[src/rtl/dec_scan_ctrl_if.sv]
// Handshake bundle between a scan requester and the decoder scan controller.
// The master drives the scan requests; the slave returns decoder select/enable and status.
interface dec_scan_ctrl_if;
   logic       start;
   logic       stop;
   logic       mode;
   logic [3:0] mask;
   logic [1:0] A;
   logic       En;
   logic       busy;
   logic       done;
   logic       frame;

   modport master (
      output start, stop, mode, mask,
      input  A, En, busy, done, frame
   );

   modport slave (
      input  start, stop, mode, mask,
      output A, En, busy, done, frame
   );
endinterface

[src/rtl/dec_scan_ctrl.sv]
// Scan controller for the 2-to-4 decoder: walks the enabled channels with a blank
// gap before each active window so two decoder lines are never high together.
module dec_scan_ctrl #(
   parameter int DWELL = 4,
   parameter int BLANK = 1
) (
   input logic           clk_i,
   input logic           rst_i,
   dec_scan_ctrl_if.slave bus
);

   localparam int MAXLEN = (DWELL > BLANK) ? DWELL : BLANK;
   localparam int CW     = (MAXLEN > 1) ? $clog2(MAXLEN) : 1;
   localparam logic [CW-1:0] DWELL_LAST = CW'(DWELL - 1);
   localparam logic [CW-1:0] BLANK_LAST = CW'(BLANK - 1);

   typedef enum logic [1:0] {
      StIdle,
      StBlank,
      StActive
   } scanState_e;

   scanState_e    state_q, state_d;
   logic [CW-1:0] cnt_q, cnt_d;
   logic [1:0]    a_q, a_d;
   logic          en_q, en_d;
   logic          busy_q, busy_d;
   logic          done_q, done_d;
   logic          frame_q, frame_d;
   logic [3:0]    maskLat_q, maskLat_d;
   logic          modeLat_q, modeLat_d;

   logic [1:0]    lowestIn;
   logic [1:0]    nextCh;
   logic          hasNext;

   function automatic logic [1:0] lowestSet(input logic [3:0] m);
      logic [1:0] r;
      r = 2'd0;
      for (int i = 3; i >= 0; i--) begin
         if (m[i]) r = 2'(i);
      end
      return r;
   endfunction

   // Smallest enabled channel strictly above the current one; flag clear means wrap.
   function automatic logic [2:0] nextAbove(input logic [3:0] m, input logic [1:0] cur);
      logic [2:0] r;
      r = 3'b000;
      for (int i = 3; i >= 0; i--) begin
         if (m[i] && (i > int'(cur))) r = {1'b1, 2'(i)};
      end
      return r;
   endfunction

   assign lowestIn          = lowestSet(bus.mask);
   assign {hasNext, nextCh} = nextAbove(maskLat_q, a_q);

   always_ff @(posedge clk_i) begin
      if (rst_i) begin
         state_q   <= StIdle;
         cnt_q     <= '0;
         a_q       <= 2'b00;
         en_q      <= 1'b0;
         busy_q    <= 1'b0;
         done_q    <= 1'b0;
         frame_q   <= 1'b0;
         maskLat_q <= 4'b0000;
         modeLat_q <= 1'b0;
      end else begin
         state_q   <= state_d;
         cnt_q     <= cnt_d;
         a_q       <= a_d;
         en_q      <= en_d;
         busy_q    <= busy_d;
         done_q    <= done_d;
         frame_q   <= frame_d;
         maskLat_q <= maskLat_d;
         modeLat_q <= modeLat_d;
      end
   end

   // A is only ever reloaded on the way into StBlank, which keeps En low across every change.
   always_comb begin
      state_d   = state_q;
      cnt_d     = cnt_q;
      a_d       = a_q;
      en_d      = en_q;
      busy_d    = busy_q;
      done_d    = 1'b0;
      frame_d   = 1'b0;
      maskLat_d = maskLat_q;
      modeLat_d = modeLat_q;

      if (bus.stop) begin
         state_d = StIdle;
         cnt_d   = '0;
         en_d    = 1'b0;
         busy_d  = 1'b0;
      end else begin
         unique case (state_q)
            StIdle: begin
               if (bus.start && (bus.mask != 4'b0000)) begin
                  maskLat_d = bus.mask;
                  modeLat_d = bus.mode;
                  a_d       = lowestIn;
                  state_d   = StBlank;
                  cnt_d     = '0;
                  en_d      = 1'b0;
                  busy_d    = 1'b1;
               end
            end
            StBlank: begin
               if (cnt_q == BLANK_LAST) begin
                  state_d = StActive;
                  cnt_d   = '0;
                  en_d    = 1'b1;
               end else begin
                  cnt_d = cnt_q + 1'b1;
               end
            end
            StActive: begin
               if (cnt_q == DWELL_LAST) begin
                  cnt_d = '0;
                  en_d  = 1'b0;
                  if (hasNext) begin
                     a_d     = nextCh;
                     state_d = StBlank;
                  end else if (modeLat_q) begin
                     done_d  = 1'b1;
                     busy_d  = 1'b0;
                     state_d = StIdle;
                  end else begin
                     frame_d   = 1'b1;
                     maskLat_d = bus.mask;
                     if (bus.mask != 4'b0000) begin
                        a_d     = lowestIn;
                        state_d = StBlank;
                     end else begin
                        busy_d  = 1'b0;
                        state_d = StIdle;
                     end
                  end
               end else begin
                  cnt_d = cnt_q + 1'b1;
               end
            end
            default: begin
               state_d = StIdle;
               cnt_d   = '0;
               en_d    = 1'b0;
               busy_d  = 1'b0;
            end
         endcase
      end
   end

   assign bus.A     = a_q;
   assign bus.En    = en_q;
   assign bus.busy  = busy_q;
   assign bus.done  = done_q;
   assign bus.frame = frame_q;

   aStableWhileEn: assert property (@(posedge clk_i) disable iff (rst_i)
      en_q |=> (!en_q || $stable(a_q)));

endmodule

[src/flat_wrapper.sv]
// flat-port wrapper written by rule: the top's interface ports become plain ports
module dec_scan_ctrl_flat 
#(
   parameter int DWELL = 4,
   parameter int BLANK = 1
)
  (clk_i, rst_i, bus_start, bus_stop, bus_mode, bus_mask, bus_A, bus_En, bus_busy, bus_done, bus_frame);
  dec_scan_ctrl_if bus_i ();
  input logic clk_i;
  input logic rst_i;
  input wire logic [$bits(bus_i.start)-1:0] bus_start;
  input wire logic [$bits(bus_i.stop)-1:0] bus_stop;
  input wire logic [$bits(bus_i.mode)-1:0] bus_mode;
  input wire logic [$bits(bus_i.mask)-1:0] bus_mask;
  output wire logic [$bits(bus_i.A)-1:0] bus_A;
  output wire logic [$bits(bus_i.En)-1:0] bus_En;
  output wire logic [$bits(bus_i.busy)-1:0] bus_busy;
  output wire logic [$bits(bus_i.done)-1:0] bus_done;
  output wire logic [$bits(bus_i.frame)-1:0] bus_frame;
  assign bus_i.start = bus_start;
  assign bus_i.stop = bus_stop;
  assign bus_i.mode = bus_mode;
  assign bus_i.mask = bus_mask;
  assign bus_A = bus_i.A;
  assign bus_En = bus_i.En;
  assign bus_busy = bus_i.busy;
  assign bus_done = bus_i.done;
  assign bus_frame = bus_i.frame;
  dec_scan_ctrl #(.DWELL(DWELL), .BLANK(BLANK)) u_core (.clk_i(clk_i), .rst_i(rst_i), .bus(bus_i));
endmodule
[config.mk]
export PLATFORM = asap7
export DESIGN_NAME = dec_scan_ctrl_flat
export DESIGN_NICKNAME = d
export VERILOG_FILES = /design/src/rtl/dec_scan_ctrl_if.sv /design/src/rtl/dec_scan_ctrl.sv /design/src/flat_wrapper.sv
export SDC_FILE = /design/constraint.sdc
export NUM_CORES = 1
export LEC_CHECK = 0
export BUFFER_PORTS_ARGS = -buffer_cell BUFx2_ASAP7_75t_R
export CAP_MARGIN = 20
export CORE_UTILIZATION = 45
export CORNER = BC
export CTS_CLUSTER_SIZE = 14
export DETAILED_ROUTE_END_ITERATION = 10
export HOLD_SLACK_MARGIN = 12.0
export PLACE_DENSITY = 0.67
export SETUP_SLACK_MARGIN = 50.0
export SYNTH_ARGS = -nofsm -noshare
export SYNTH_HDL_FRONTEND = slang
export SYNTH_SLANG_ARGS = --single-unit
[constraint.sdc]
# times in ps, capacitances in fF
create_clock -name clk_i -period 210 [get_ports clk_i]
set_input_delay 31.5 -clock clk_i [delete_from_list [all_inputs] [get_ports clk_i]]
set_output_delay 31.5 -clock clk_i [all_outputs]
set_load 1 [all_outputs]
==> metrics.yaml, run 1 <==
status:
  run_status: "finished clean"
detailed_routing:
  drtAntennaViolNets: 0
  via_count: 1006
  dr.pass1.iters: 4
  drc: 0
  vias_per_cell: 6.172
  wl_per_cell_um: 1.540
  routed_wl_um: 251
  first_iter_violations: 25
sta:
  worst_pin_slew_ps: 38.48
  slew_violations: 0
  slew-limit-headroom_pct: 87.98
  rsz0062_at_grt: "yes"
  final.setup.tns_ps: 0
  final-setup-viol-count: 0
  timing.final.crit_share_pct: 79.66
  skew_ps: 2.929
  clock.fmax_ghz: 5.978
  finalHoldViolCount: 0
  hold_ws_ps: 18.79
  period_minus_slack_ps: 167.3
place:
  place_congestion: 0.4997
  hpwl_um: 198.6
  io_buffers: 14
clocking:
  cts_tree: "built"
  htree_levels: 1
  cts-root-buf: "BUFx2"
  insertion_delay_ps: 32
  cts.sinks: 13
  clockBufferDepth: 2
  clkTransAtPathRegs_ps: 20
  cts_buffers: 3
floorplan:
  die-height_um: 7.204
  die_x_um: 7.204
  start_util_pct: 48.89
  core_um2: 24.93
  rows: 18
  die-area_um2: 51.90
  ios: 15
synth:
  yosys.area.top_type: "DFFHQNx1"
  synthesis.nets: 110
  yosysWarnings: 1
  synthCells: 101
  synth_top_area_share_pct: 31.10
  synth_area_um2: 12.19
  ys_seq_area_share_pct: 31.10
  syn_area_per_cell_um2: 0.1207
  yosys-top-cells-area: "DFFHQNx1 31%, OA211x2 9.6%, AO21x1 5.7%"
  synth_seq_cells: 13
  ys_types: 27
pwr:
  clkPwrFrac_pct: 26.6
  intPower_uw: 152.5
  p_switching_uw: 63.95
  comb_power_share_pct: 24.8
  power_frac_seq_pct: 48.6
  netSwitchingFraction_pct: 29.55
  powerDensity_mw_per_mm2: 14030
  vdd_drop_max_uv: 6882
  leakage_uw: 0.009924
global_routing:
  grt.overflow.total: 0
  grt_pass1_vias: 970
  track_usage_pct: 6.429
  grt_max_degree: 9
  grt_pass1_wl_um: 422
layout:
  drive_above_1_share_pct: 48.82
  seqCellArea_um2: 3.835
  multi_input_area_um2: 7.538
  layout_commonest_cell: "BUFx2"
  finalNetCount: 137
  n_fill_cell: 144
  diodes: 0
  final_util_pct: 61.87
  mostFrequentLayoutCells: "19 x BUFx2, 13 x INVx1, 10 x OA211x2, 10 x BUFx3, 10 x DFFHQNx1"
  area_growth_syn_to_layout_pct: 26.55
worst_hold_path:
  hold_path.class: "in -> reg"
critical_path:
  startpoint_type: "flop"
  rrSetupSlack_ps: 43
  cp.arrival_ps: 194
  crit_path_end_kind: "flop"
  critical_path_class: "reg -> reg"
  required_ps: 236
  crit_fanout: 4
job:
  drv_cap: 0
[path summary, 6_finish.rpt]
check,start,end,depth (start not counted)
hold / removal,rst_i,u_core.bus.A[1]$_SDFFE_PP0P_,3
setup / recovery,u_core.bus.En$_SDFFE_PP0P_,u_core.maskLat_q[3]$_SDFFE_PP0P_,5
setup reg to reg,u_core.bus.En$_SDFFE_PP0P_,u_core.maskLat_q[3]$_SDFFE_PP0P_,5
hold reg to reg,u_core.modeLat_q$_SDFFE_PP0P_,u_core.bus.frame$_SDFF_PP0_,1
[logic make-up (layout without fill, tap and decap cells)]
group / Yosys count / count (layout) / synth area share, %
AOI/OAI and AO/OA: 35 / 35 / 34.45
and+or+nand+nor: 34 / 34 / 25.96
buffers and inverters: 19 / 45 / 8.493
DFF: 13 / 13 / 31.10
[power groups by stage]
stage	clock network [uW]	logic, uW	registers (uW)
finish	57.6	53.7	105
global route	60.5	56.0	105
CTS	58.2	53.3	105
detailed placement	0	50.4	108
global placement	0	50.2	108
floorplan	0	40.7	107
[layer usage]
metal	global-route usage (%)	wire length, um	vias to the layer above
M6	0	0	0
M7	0	0	-
M2	14.63	100	527
M4	3.033	29	8
M5	1.843	6	0
M1	-	-	418
M3	12.05	115	53
[sequential cells by signal, summed over array words and instances, names as in the netlist]
name,count
u_core.bus.A,2
u_core.bus.En,1
u_core.bus.busy,1
u_core.bus.done,1
u_core.bus.frame,1
u_core.cnt_q,2
u_core.maskLat_q,3
u_core.modeLat_q,1
u_core.state_q,1
[synthesized netlist by cell type]
library cell,n
AND2x2,5
AND3x1,2
AND4x1,4
AND5x1,2
AO21x1,8
AO22x1,1
AO32x1,1
AOI211x1,2
AOI21x1,2
AOI22x1,1
BUFx2,1
BUFx5,1
BUFx6f,1
DFFHQNx1,13
INVx1,16
NAND2x1,8
NOR2x1,5
OA211x2,10
OA21x2,2
OA222x2,1
OA22x2,1
OA31x2,1
OA33x2,1
OAI21x1,4
OR2x2,4
OR4x1,3
OR4x2,1
[per-stage QoR]
| step | power (uW) | cells | cell area [um^2] | setup WS (ps) |
|---|---|---|---|---|
| floorplan | 147.3 | 101 | 12.39 | 35.81 |
| global placement | 158.5 | 153 | 14.57 | 24.95 |
| detailed placement | 158.5 | 153 | 14.57 | 23.78 |
| CTS | 216.4 | 163 | 15.41 | 41.56 |
| global route | 221.8 | 163 | 15.43 | 39.56 |
| finish | 216.4 | 163 | 15.43 | 42.72 |
[timing repair]
item / CTS / global route
resized for setup: 3 / 1
hold buffers: 1 / 0
hold endpoints to repair: 1 / 0
setup buffers: 5 / 0
setup endpoints to repair: 6 / 5
pin swaps: 4 / 2
[final cells by class]
| cell class | count | area share, % |
|---|---|---|
| sequential | 13 | 24.86 |
| multi-input combinational | 69 | 48.87 |
| tap | 36 | 6.805 |
| timing repair buffer | 25 | 12.76 |
| inverter | 16 | 4.820 |
| clock buffer | 4 | 1.890 |
[critical path, stage by stage, from the launching register on]
cell      delay, ps
DFFHQNx1         47
BUFx3            18
AND5x2           29
OA222x2          32
OR2x2            16
OA211x2          19
Note: power is estimated with default switching activity, not from simulation.
==> inputs of run 2 (changes only) <==
PLACE_DENSITY = 0.7   (was 0.67)
clock period = 150 ps   (was 210 ps; I/O delays follow)
==> run 2 against run 1 <==
Count of clock-buffer cells in the layout stayed put. Combinational power rose by 90%. Critical path depth unchanged. The flow now finishes with violations (negative setup slack). Global-route usage grew 0.81 points. Final cell count up 15%. Register-to-register slack got worse by 57 ps. Wire length increased by 12%. Largest power group unchanged. Via count up 14%.
==> metrics.yaml, run 2 (synthesized netlist as in run 1, its figures left out) <==
status:
  run_status: "finished, violations left"
  violations: "negative setup slack"
detailed_routing:
  dr.pass1.iters: 2
  drtAntennaViolNets: 0
  wl_m3_um: 138
  routed_wl_um: 281
  first_iter_violations: 10
  via_count: 1143
  vias_per_cell: 6.080
  wl_m4_um: 25
  wl_m2_um: 109
  wl_per_cell_um: 1.495
  drc: 0
layout:
  regMostFlops: "u_core.maskLat_q"
  layout_commonest_cell: "BUFx3"
  mostFrequentLayoutCells: "33 x BUFx3, 15 x BUFx2, 12 x INVx1"
  postLayoutCellArea_um2: 18.15
  finalNetCount: 162
  instances_no_fill: 188
  area_growth_syn_to_layout_pct: 48.92
  drive_above_1_share_pct: 57.89
  diodes: 0
  seqCellArea_um2: 3.820
  multi_input_area_um2: 7.713
  n_fill_cell: 148
  largest_register_ffs: 3
critical_path:
  max_stage_delay_ps: 55
  cp.arrival_ps: 188
  crit_fanout: 6
  critPathTopFamily: "flip-flops"
  required_ps: 174
  path_buf_inv: 1
  crit_path_end_kind: "flop"
  crit_chain: "BUFx3 -> NAND2x1 -> OA222x2 -> OR2x2 -> OA211x2"
  critical_path_class: "reg -> reg"
  startpoint_type: "flop"
  slowest_stage: "DFFHQNx2"
clocking:
  insertion_delay_ps: 31
  htree_levels: 1
  clockBufferDepth: 2
  clkTransAtPathRegs_ps: 17
  cts-root-buf: "BUFx2"
  cts.sinks: 13
  cts_buffers: 3
  cts_tree: "built"
place:
  place_area_um2: 16.56
  hpwl_um: 215.1
  dp.cells: 175
  place_congestion: 0.5087
  io_buffers: 14
  dp_slack_ps: -21.87
sta:
  worst_pin_slew_ps: 33.78
  finalWorstSetupSlack_ps: -14.08
  skew_ps: 2.330
  rsz0062_at_grt: "yes"
  period_minus_slack_ps: 164.1
  final-setup-viol-count: 8
  slew_violations: 0
  finalHoldViolCount: 0
  clock.fmax_ghz: 6.095
  slew-limit-headroom_pct: 89.44
  timing.final.crit_share_pct: 109.4
global_routing:
  grt_max_degree: 8
  grt.overflow.total: 0
  grt_pass1_vias: 1094
  grt_pass1_wl_um: 465
  track_usage_pct: 7.240
worst_hold_path:
  hold_path.class: "in -> reg"
floorplan:
  die-area_um2: 51.90
  die_x_um: 7.204
  die-height_um: 7.204
  rows: 18
  ios: 15
  core_um2: 24.93
  start_util_pct: 48.89
pwr:
  leakage_uw: 0.01321
  vdd_drop_max_uv: 7529
  powerDensity_mw_per_mm2: 17970
job:
  drv_cap: 0
run 2: changes by cell type in the layout (fill, tap and decap cells not counted), sizes merged:
cell | previous run | this run
BUF | 29 | 54
run 2: repair_timing:
action                                  in CTS  in global routing
resized for setup                           13                  5
gates cloned                                 0                  0
setup buffers                                5                  2
hold endpoints to repair                     1                  0
hold buffers                                 2                  0
endpoints found under the setup margin      19                 19
pin swaps                                    1                  0
run 2: area by class of cell:
cell class	instances	area share, %
multi-input combinational	69	42.49
timing repair buffer	50	24.82
sequential	13	21.04
tap	36	5.783
inverter	16	4.257
clock buffer	4	1.606
run 2: power breakdown:
part / leakage [uW] / total, uW / internal, uW / switching [uW]
clock: 0.000174 / 79.3 / 35.5 / 43.9
sequential: 0.00221 / 145 / 139 / 6.54
combinational: 0.0108 / 102 / 58.2 / 43.3
run 2: tightest hold or removal path, stage by stage:
cell,delay (ps)
BUFx2,10
BUFx2,14
BUFx2,13
AOI21x1,5
run 2: path summary, 6_finish.rpt:
check / start / slack [ps] / end / cells after the start
max: u_core.state_q[0]$_SDFFE_PP0P_ / -14 / u_core.maskLat_q[1]$_SDFFE_PP0P_ / 5
max reg2reg: u_core.state_q[0]$_SDFFE_PP0P_ / -14 / u_core.maskLat_q[1]$_SDFFE_PP0P_ / 5
min: rst_i / 21 / u_core.bus.A[1]$_SDFFE_PP0P_ / 4
min reg2reg: u_core.modeLat_q$_SDFFE_PP0P_ / 56 / u_core.bus.frame$_SDFF_PP0_ / 2
run 2: per-stage QoR:
stage / hold WS (ps) / utilization, % / TNS [ps] / total power [uW]
6_report: 21.31 / 72.81 / -69.33 / 326.1
5_1_grt: 20.95 / 72.81 / -100.3 / 335.9
4_1_cts: 21.06 / 71.64 / -63.17 / 323.6
3_5_place_dp: 33.09 / 66.43 / -158.8 / 239.4
3_3_place_gp: 32.12 / 66.43 / -158.8 / 238.8
2_1_floorplan: 17.23 / - / -74.61 / 206.6
run 2: metal layers:
metal | GRT usage [%] | share of wire (%) | vias to the layer above
M7 | 0 | 0 | -
M6 | 0 | 0 | 0
M4 | 3.279 | 8.9 | 9
M3 | 14.74 | 49 | 55
M5 | 1.926 | 2.8 | 0
M2 | 15.35 | 39 | 611
M1 | - | - | 468
